$ cat config.mk
export PLATFORM = asap7
export DESIGN_NAME = id_ex_stage_reg_flat
export DESIGN_NICKNAME = d
export VERILOG_FILES = /design/src/rtl/id_ex_stage_reg_if.sv /design/src/rtl/id_ex_stage_reg.sv /design/src/flat_wrapper.sv
export SDC_FILE = /design/constraint.sdc
export NUM_CORES = 1
export LEC_CHECK = 0
export ABC_AREA = 1
export ABC_CLOCK_PERIOD_IN_PS = 220
export BUFFER_PORTS_ARGS = -buffer_cell BUFx2_ASAP7_75t_R
export CAP_MARGIN = 40
export CORE_MARGIN = 2
export CORE_UTILIZATION = 50
export CORNER = BC
export DETAILED_ROUTE_END_ITERATION = 16
export PLACE_DENSITY = 0.91
export SYNTH_ARGS = -nofsm -noshare
export SYNTH_HDL_FRONTEND = slang
export SYNTH_SLANG_ARGS = --single-unit
export TNS_END_PERCENT = 50
$ cat constraint.sdc
# times in ps, capacitances in fF
create_clock -name clk -period 220 [get_ports clk]
set_input_delay 22 -clock clk [delete_from_list [all_inputs] [get_ports clk]]
set_output_delay 22 -clock clk [all_outputs]
set_load 1 [all_outputs]
$ cat src/rtl/id_ex_stage_reg_if.sv
// ID/EX bundle: decoded ID fields in, registered EX copies out.
interface id_ex_stage_reg_if #(
    parameter int DATA_W = 32
);
    logic              id_valid;
    logic [4:0]        id_rs;
    logic [4:0]        id_rt;
    logic [4:0]        id_rd;
    logic              id_uses_rt;
    logic              id_reg_dst;
    logic              id_reg_write;
    logic              id_mem_read;
    logic              id_mem_write;
    logic              id_mem_to_reg;
    logic              id_alu_src;
    logic [3:0]        id_alu_op;
    logic [DATA_W-1:0] id_rdata1;
    logic [DATA_W-1:0] id_rdata2;
    logic [DATA_W-1:0] id_imm;

    logic              ex_valid;
    logic [4:0]        ex_rs;
    logic [4:0]        ex_rt;
    logic [4:0]        ex_dest;
    logic              ex_reg_write;
    logic              ex_mem_read;
    logic              ex_mem_write;
    logic              ex_mem_to_reg;
    logic              ex_alu_src;
    logic [3:0]        ex_alu_op;
    logic [DATA_W-1:0] ex_rdata1;
    logic [DATA_W-1:0] ex_rdata2;
    logic [DATA_W-1:0] ex_imm;

    modport master (
        output id_valid, id_rs, id_rt, id_rd, id_uses_rt, id_reg_dst,
        output id_reg_write, id_mem_read, id_mem_write, id_mem_to_reg,
        output id_alu_src, id_alu_op, id_rdata1, id_rdata2, id_imm,
        input  ex_valid, ex_rs, ex_rt, ex_dest, ex_reg_write, ex_mem_read,
        input  ex_mem_write, ex_mem_to_reg, ex_alu_src, ex_alu_op,
        input  ex_rdata1, ex_rdata2, ex_imm
    );

    modport slave (
        input  id_valid, id_rs, id_rt, id_rd, id_uses_rt, id_reg_dst,
        input  id_reg_write, id_mem_read, id_mem_write, id_mem_to_reg,
        input  id_alu_src, id_alu_op, id_rdata1, id_rdata2, id_imm,
        output ex_valid, ex_rs, ex_rt, ex_dest, ex_reg_write, ex_mem_read,
        output ex_mem_write, ex_mem_to_reg, ex_alu_src, ex_alu_op,
        output ex_rdata1, ex_rdata2, ex_imm
    );
endinterface

$ cat src/rtl/id_ex_stage_reg.sv
// ID/EX pipeline register with load-use stall control,
// flush-to-bubble and a saturating bubble counter.
module id_ex_stage_reg #(
    parameter int DATA_W       = 32,
    parameter int STALL_CYCLES = 1,
    parameter int PERF_W       = 16
) (
    input  logic              clk,
    input  logic              reset,
    input  logic              flush,
    output logic              stall,
    output logic [PERF_W-1:0] bubble_count,
    id_ex_stage_reg_if.slave  bus
);
    typedef struct packed {
        logic              valid;
        logic [4:0]        rs;
        logic [4:0]        rt;
        logic [4:0]        dest;
        logic              reg_write;
        logic              mem_read;
        logic              mem_write;
        logic              mem_to_reg;
        logic              alu_src;
        logic [3:0]        alu_op;
        logic [DATA_W-1:0] rdata1;
        logic [DATA_W-1:0] rdata2;
        logic [DATA_W-1:0] imm;
    } ex_t;

    typedef enum logic {S_RUN, S_STALL} state_e;

    localparam logic [2:0] CNT_INIT = 3'(STALL_CYCLES - 1);

    ex_t               ex_q, ex_d, id_pkt;
    state_e            state_q, state_d;
    logic [2:0]        cnt_q, cnt_d;
    logic [PERF_W-1:0] bc_q, bc_d;
    logic              hazard, in_stall, stall_raw, bc_inc;

    always_comb begin
        id_pkt.valid      = bus.id_valid;
        id_pkt.rs         = bus.id_rs;
        id_pkt.rt         = bus.id_rt;
        id_pkt.dest       = bus.id_reg_dst ? bus.id_rd : bus.id_rt;
        id_pkt.reg_write  = bus.id_reg_write;
        id_pkt.mem_read   = bus.id_mem_read;
        id_pkt.mem_write  = bus.id_mem_write;
        id_pkt.mem_to_reg = bus.id_mem_to_reg;
        id_pkt.alu_src    = bus.id_alu_src;
        id_pkt.alu_op     = bus.id_alu_op;
        id_pkt.rdata1     = bus.id_rdata1;
        id_pkt.rdata2     = bus.id_rdata2;
        id_pkt.imm        = bus.id_imm;
    end

    assign hazard = bus.id_valid & ex_q.mem_read & (ex_q.dest != 5'd0) &
                    ((bus.id_rs == ex_q.dest) |
                     (bus.id_uses_rt & (bus.id_rt == ex_q.dest)));

    assign in_stall = (state_q == S_STALL);

    // Flush outranks both the pending stall and a fresh hazard.
    always_comb begin
        state_d   = state_q;
        cnt_d     = cnt_q;
        ex_d      = id_pkt;
        stall_raw = 1'b0;
        bc_inc    = 1'b0;
        unique case (1'b1)
            flush: begin
                ex_d    = '0;
                state_d = S_RUN;
                cnt_d   = '0;
            end
            !flush && in_stall: begin
                stall_raw = 1'b1;
                ex_d      = '0;
                bc_inc    = 1'b1;
                cnt_d     = cnt_q - 3'd1;
                if (cnt_q == 3'd1) state_d = S_RUN;
            end
            !flush && !in_stall && hazard: begin
                stall_raw = 1'b1;
                ex_d      = '0;
                bc_inc    = 1'b1;
                if (STALL_CYCLES > 1) begin
                    state_d = S_STALL;
                    cnt_d   = CNT_INIT;
                end
            end
            default: ;
        endcase
    end

    assign bc_d  = (bc_inc && bc_q != '1) ? bc_q + 1'b1 : bc_q;
    assign stall = stall_raw & ~reset;

    always_ff @(posedge clk) begin
        if (reset) begin
            state_q <= S_RUN;
            cnt_q   <= '0;
            ex_q    <= '0;
            bc_q    <= '0;
        end else begin
            state_q <= state_d;
            cnt_q   <= cnt_d;
            ex_q    <= ex_d;
            bc_q    <= bc_d;
        end
    end

    assign bubble_count      = bc_q;
    assign bus.ex_valid      = ex_q.valid;
    assign bus.ex_rs         = ex_q.rs;
    assign bus.ex_rt         = ex_q.rt;
    assign bus.ex_dest       = ex_q.dest;
    assign bus.ex_reg_write  = ex_q.reg_write;
    assign bus.ex_mem_read   = ex_q.mem_read;
    assign bus.ex_mem_write  = ex_q.mem_write;
    assign bus.ex_mem_to_reg = ex_q.mem_to_reg;
    assign bus.ex_alu_src    = ex_q.alu_src;
    assign bus.ex_alu_op     = ex_q.alu_op;
    assign bus.ex_rdata1     = ex_q.rdata1;
    assign bus.ex_rdata2     = ex_q.rdata2;
    assign bus.ex_imm        = ex_q.imm;
endmodule
$ cat src/flat_wrapper.sv
// flat-port wrapper written by rule: the top's interface ports become plain ports
module id_ex_stage_reg_flat 
#(
    parameter int DATA_W       = 32,
    parameter int STALL_CYCLES = 1,
    parameter int PERF_W       = 16
)
  (clk, reset, flush, stall, bubble_count, bus_id_valid, bus_id_rs, bus_id_rt, bus_id_rd, bus_id_uses_rt, bus_id_reg_dst, bus_id_reg_write, bus_id_mem_read, bus_id_mem_write, bus_id_mem_to_reg, bus_id_alu_src, bus_id_alu_op, bus_id_rdata1, bus_id_rdata2, bus_id_imm, bus_ex_valid, bus_ex_rs, bus_ex_rt, bus_ex_dest, bus_ex_reg_write, bus_ex_mem_read, bus_ex_mem_write, bus_ex_mem_to_reg, bus_ex_alu_src, bus_ex_alu_op, bus_ex_rdata1, bus_ex_rdata2, bus_ex_imm);
  id_ex_stage_reg_if #(.DATA_W(DATA_W)) bus_i ();
  input  logic clk;
  input  logic reset;
  input  logic flush;
  output logic stall;
  output logic [PERF_W-1:0] bubble_count;
  input wire logic [$bits(bus_i.id_valid)-1:0] bus_id_valid;
  input wire logic [$bits(bus_i.id_rs)-1:0] bus_id_rs;
  input wire logic [$bits(bus_i.id_rt)-1:0] bus_id_rt;
  input wire logic [$bits(bus_i.id_rd)-1:0] bus_id_rd;
  input wire logic [$bits(bus_i.id_uses_rt)-1:0] bus_id_uses_rt;
  input wire logic [$bits(bus_i.id_reg_dst)-1:0] bus_id_reg_dst;
  input wire logic [$bits(bus_i.id_reg_write)-1:0] bus_id_reg_write;
  input wire logic [$bits(bus_i.id_mem_read)-1:0] bus_id_mem_read;
  input wire logic [$bits(bus_i.id_mem_write)-1:0] bus_id_mem_write;
  input wire logic [$bits(bus_i.id_mem_to_reg)-1:0] bus_id_mem_to_reg;
  input wire logic [$bits(bus_i.id_alu_src)-1:0] bus_id_alu_src;
  input wire logic [$bits(bus_i.id_alu_op)-1:0] bus_id_alu_op;
  input wire logic [$bits(bus_i.id_rdata1)-1:0] bus_id_rdata1;
  input wire logic [$bits(bus_i.id_rdata2)-1:0] bus_id_rdata2;
  input wire logic [$bits(bus_i.id_imm)-1:0] bus_id_imm;
  output wire logic [$bits(bus_i.ex_valid)-1:0] bus_ex_valid;
  output wire logic [$bits(bus_i.ex_rs)-1:0] bus_ex_rs;
  output wire logic [$bits(bus_i.ex_rt)-1:0] bus_ex_rt;
  output wire logic [$bits(bus_i.ex_dest)-1:0] bus_ex_dest;
  output wire logic [$bits(bus_i.ex_reg_write)-1:0] bus_ex_reg_write;
  output wire logic [$bits(bus_i.ex_mem_read)-1:0] bus_ex_mem_read;
  output wire logic [$bits(bus_i.ex_mem_write)-1:0] bus_ex_mem_write;
  output wire logic [$bits(bus_i.ex_mem_to_reg)-1:0] bus_ex_mem_to_reg;
  output wire logic [$bits(bus_i.ex_alu_src)-1:0] bus_ex_alu_src;
  output wire logic [$bits(bus_i.ex_alu_op)-1:0] bus_ex_alu_op;
  output wire logic [$bits(bus_i.ex_rdata1)-1:0] bus_ex_rdata1;
  output wire logic [$bits(bus_i.ex_rdata2)-1:0] bus_ex_rdata2;
  output wire logic [$bits(bus_i.ex_imm)-1:0] bus_ex_imm;
  assign bus_i.id_valid = bus_id_valid;
  assign bus_i.id_rs = bus_id_rs;
  assign bus_i.id_rt = bus_id_rt;
  assign bus_i.id_rd = bus_id_rd;
  assign bus_i.id_uses_rt = bus_id_uses_rt;
  assign bus_i.id_reg_dst = bus_id_reg_dst;
  assign bus_i.id_reg_write = bus_id_reg_write;
  assign bus_i.id_mem_read = bus_id_mem_read;
  assign bus_i.id_mem_write = bus_id_mem_write;
  assign bus_i.id_mem_to_reg = bus_id_mem_to_reg;
  assign bus_i.id_alu_src = bus_id_alu_src;
  assign bus_i.id_alu_op = bus_id_alu_op;
  assign bus_i.id_rdata1 = bus_id_rdata1;
  assign bus_i.id_rdata2 = bus_id_rdata2;
  assign bus_i.id_imm = bus_id_imm;
  assign bus_ex_valid = bus_i.ex_valid;
  assign bus_ex_rs = bus_i.ex_rs;
  assign bus_ex_rt = bus_i.ex_rt;
  assign bus_ex_dest = bus_i.ex_dest;
  assign bus_ex_reg_write = bus_i.ex_reg_write;
  assign bus_ex_mem_read = bus_i.ex_mem_read;
  assign bus_ex_mem_write = bus_i.ex_mem_write;
  assign bus_ex_mem_to_reg = bus_i.ex_mem_to_reg;
  assign bus_ex_alu_src = bus_i.ex_alu_src;
  assign bus_ex_alu_op = bus_i.ex_alu_op;
  assign bus_ex_rdata1 = bus_i.ex_rdata1;
  assign bus_ex_rdata2 = bus_i.ex_rdata2;
  assign bus_ex_imm = bus_i.ex_imm;
  id_ex_stage_reg #(.DATA_W(DATA_W), .STALL_CYCLES(STALL_CYCLES), .PERF_W(PERF_W)) u_core (.clk(clk), .reset(reset), .flush(flush), .stall(stall), .bubble_count(bubble_count), .bus(bus_i));
endmodule
==> reports/results.ini <==
[floorplanning]
dieHeight_um = 16.71
die_width_um = 16.71
floorplan.rows = 46
number_of_ports_placed_on_the_die_boundary = 264
die_area_um2 = 279.2
core_um2 = 156.9
initial_core_utilization_pct = 51.46

[detailed_routing]
dr_total_vias = 7539
antenna_violating_nets_post_route = 0
first_iter_violations = 112
drt_drc_violations_left = 0
routed_wire_length_per_instance_um = 2.404
drt-total-wl_um = 3149
via_per_instance_ratio = 5.755
detail_route.first_pass.iterations = 4

[place]
dpl_worst_slack_ps = 15.22
port_buffers = 263
detailedPlacementHpwl_um = 1632
gp_routability_congestion = 0.5452

[clock_network]
clk_transition_reported_paths_ps = 12
worstSkewPairLatency_ps = 62
cts_made_buffers = 17
clock_tree.buffer_depth = 2
cell_chosen_for_the_clock_root = BUFx4
cts_htree_levels = 4
tritoncts = done
cts_sinks = 137

[yosys]
synth-compound-area-share_pct = 3.665
syn-mean-instance-area_um2 = 0.1437
synthXorXnorAreaFrac_pct = 4.820
yosysWarningCount = 1
postSynthRegisterBits = 137
syn-num-nets = 688
synth_simple_gate_area_share_pct = 29.73
syn-instance-count = 562
mappedNetlistArea_um2 = 80.76
synth_seq_area_share_pct = 49.47
synth_comb_area_leader = simple AND/OR/NAND/NOR gates
synth-adder-area-share_pct = 0
yosys.cell_types.count = 24

[power]
switchingPower_uw = 601.8
power_density_nw_per_um2 = 18480
intPower_mw = 1.876
clock_power_share_pct = 44.1
power.combinational.fraction_pct = 16.1
power.share.sequential_pct = 39.8
power.ir.vdd_worst_uv = 7773
switching_share_pct = 24.28
total_leakage_power_nw = 91.12

[global_routing]
grt_pass1_vias = 6345
grt_overflow_total = 0
track_usage_pct = 10.42
pin_count_of_the_biggest_net_entering_global_routing = 36
wire_length_of_the_first_global_routing_pass_um = 3591

[timing]
max_freq_ghz = 4.373
pins_over_slew_limit = 0
finalCriticalPeriod_ps = 228.7
rsz0062_at_grt = yes
period_share_pct = 103.9
holdWs_ps = 2.271
timing.final.hold_violations = 0
finClkSkew_ps = 4.807
final-setup-viol-count = 14
timing.final.ws_setup_ps = -8.673
worst-slew-pin-transition_ps = 49.84
maxSlewHeadroom_pct = 84.42

[setup_path]
cpLargestDelayFamily = flip-flops
r2r-start = u_core.bus.ex_dest[0]
crit_path_max_fanout = 4
critical_path.endpoint_type = primary output
worst_r2r_path_depth = 10
cp_num_buf_inv = 1
worstPathRequired_ps = 198
crit_path_top_delay_cell = DFFHQNx2
ff2ff_setup_slack_ps = -4
worst-endpoint-arrival_ps = 207
criticalPathCategory = reg2out
cpPeakStageDelay_ps = 53
critical_path.cell_chain = XOR2x2, NAND2x1, NOR3x1, OAI21x1, NOR2x1, BUFx3
r2r-end = u_core.bus.ex_imm[30]
startpoint_type = flip-flop

[min_path]
worstHoldPathType = in2reg
min_delay_worst_endpoint = u_core.bus.ex_rs[0]
hold_path_startpoint = bus_id_rs[0]
hold_path_depth = 4

[outcome]
status = finished, violations left
violations = negative setup slack

[cells_and_area]
layout.filler_cells = 486
mostFrequentLayoutCells = BUFx2 (624), INVx1 (146), DFFHQNx1 (134), AND2x4 (90), NAND2x1 (38)
finalNetCount = 1332
most_frequent_standard_cell_in_the_layout_excluding_fill_and_tap_cells = BUFx2
areaGrowthSynthToFinish_pct = 66.08
post_route_cells_drive_above_1_share_pct = 68.14
n_antenna_cell = 0

[flow_run]
max_cap_viol_count = 0

[worst min-delay path: cells and delay by family]
family / cells / cell delay (ps)
buffers and inverters: 3 / 39
and+or+nand+nor: 1 / 13
[final cells by class]
type                       count  area (um^2)  share of cell area [%]
inverter                     151        6.678                   4.979
multi-input combinational    256        30.87                   23.01
sequential                   137        39.99                   29.82
clock buffer                  22        4.870                   3.631
timing repair buffer         643        47.94                   35.74
tap                           92        2.683                   2.000
clock inverter                 9        1.094                  0.8153
[synth_stat cells, drive strengths merged]
library cell,number,area share (%)
AOI21,16,2.3
OAI21,4,0.58
INV,151,8.3
NOR3,3,0.60
BUF,18,4.0
NAND3,6,1.2
AND2,123,20
OR3,1,0.11
NOR2,32,3.6
OA21,1,0.13
DFFHQN,137,49
XOR2,20,4.0
AND3,1,0.11
NAND2,39,4.3
XNOR2,4,0.79
AO21,6,0.65
[what timing repair did]
action,in CTS,in global routing
setup buffers,2,1
cloned,0,1
hold endpoints to repair,136,72
hold buffers,192,169
pin swaps,2,3
resized for setup,4,3
setup endpoints to repair,1,13
[stage by stage]
stage | cell area [um^2] | power [mW] | instances | setup TNS [ps] | utilization, %
4_1_cts | 121.4 | 2.377 | 1139 | -5.388 | 77.34
3_3_place_gp | 101.2 | 1.248 | 914 | 0 | 64.47
5_1_grt | 134.1 | 2.519 | 1310 | -195.4 | 85.46
6_report | 134.1 | 2.478 | 1310 | -43.36 | 85.46
3_5_place_dp | 101.2 | 1.253 | 914 | 0 | 64.47
2_1_floorplan | 80.76 | 1.155 | 562 | 0 | -
[worst max-delay path by stage]
stage | from | cells after the start | slack, ps | endpoint
after global placement | u_core.bus.ex_dest[2] | 9 | 16 | u_core.bus.ex_rt[3]
final | u_core.bus.ex_dest[3] | 6 | -9 | stall
after CTS | u_core.bus.ex_dest[0] | 6 | -5 | stall
after floorplan | u_core.bus.ex_dest[0] | 9 | 12 | u_core.bus.ex_dest[3]
after global routing | u_core.bus.ex_dest[3] | 6 | -16 | stall
after detailed placement | u_core.bus.ex_dest[2] | 9 | 15 | u_core.bus.ex_imm[25]
[metal layers]
| layer | routed length, um | vias up | track usage, % |
|---|---|---|---|
| M1 | - | 2848 | - |
| M2 | 926 | 3811 | 19.13 |
| M3 | 1579 | 706 | 21.89 |
| M4 | 436 | 172 | 5.208 |
| M5 | 207 | 2 | 4.510 |
| M6 | 0 | 0 | 0 |
| M7 | 0 | - | 0 |
[kinds of logic (layout without fill, tap and decap cells)]
logic type	after synthesis	after routing
flip-flops	137	137
AND/OR/NAND/NOR	205	205
buffers and inverters	169	825
AO/OA/AOI/OAI	27	27
XOR/XNOR	24	24
[power groups by stage]
| stage | registers (mW) | clock network, mW | logic (mW) |
|---|---|---|---|
| after floorplan | 1.01 | 0 | 0.145 |
| after CTS | 0.985 | 1.08 | 0.311 |
| after detailed placement | 1.01 | 0 | 0.241 |
| after global routing | 0.987 | 1.12 | 0.409 |
| final | 0.987 | 1.09 | 0.399 |
| after global placement | 1.01 | 0 | 0.237 |
Note: power is estimated with default switching activity, not from simulation.
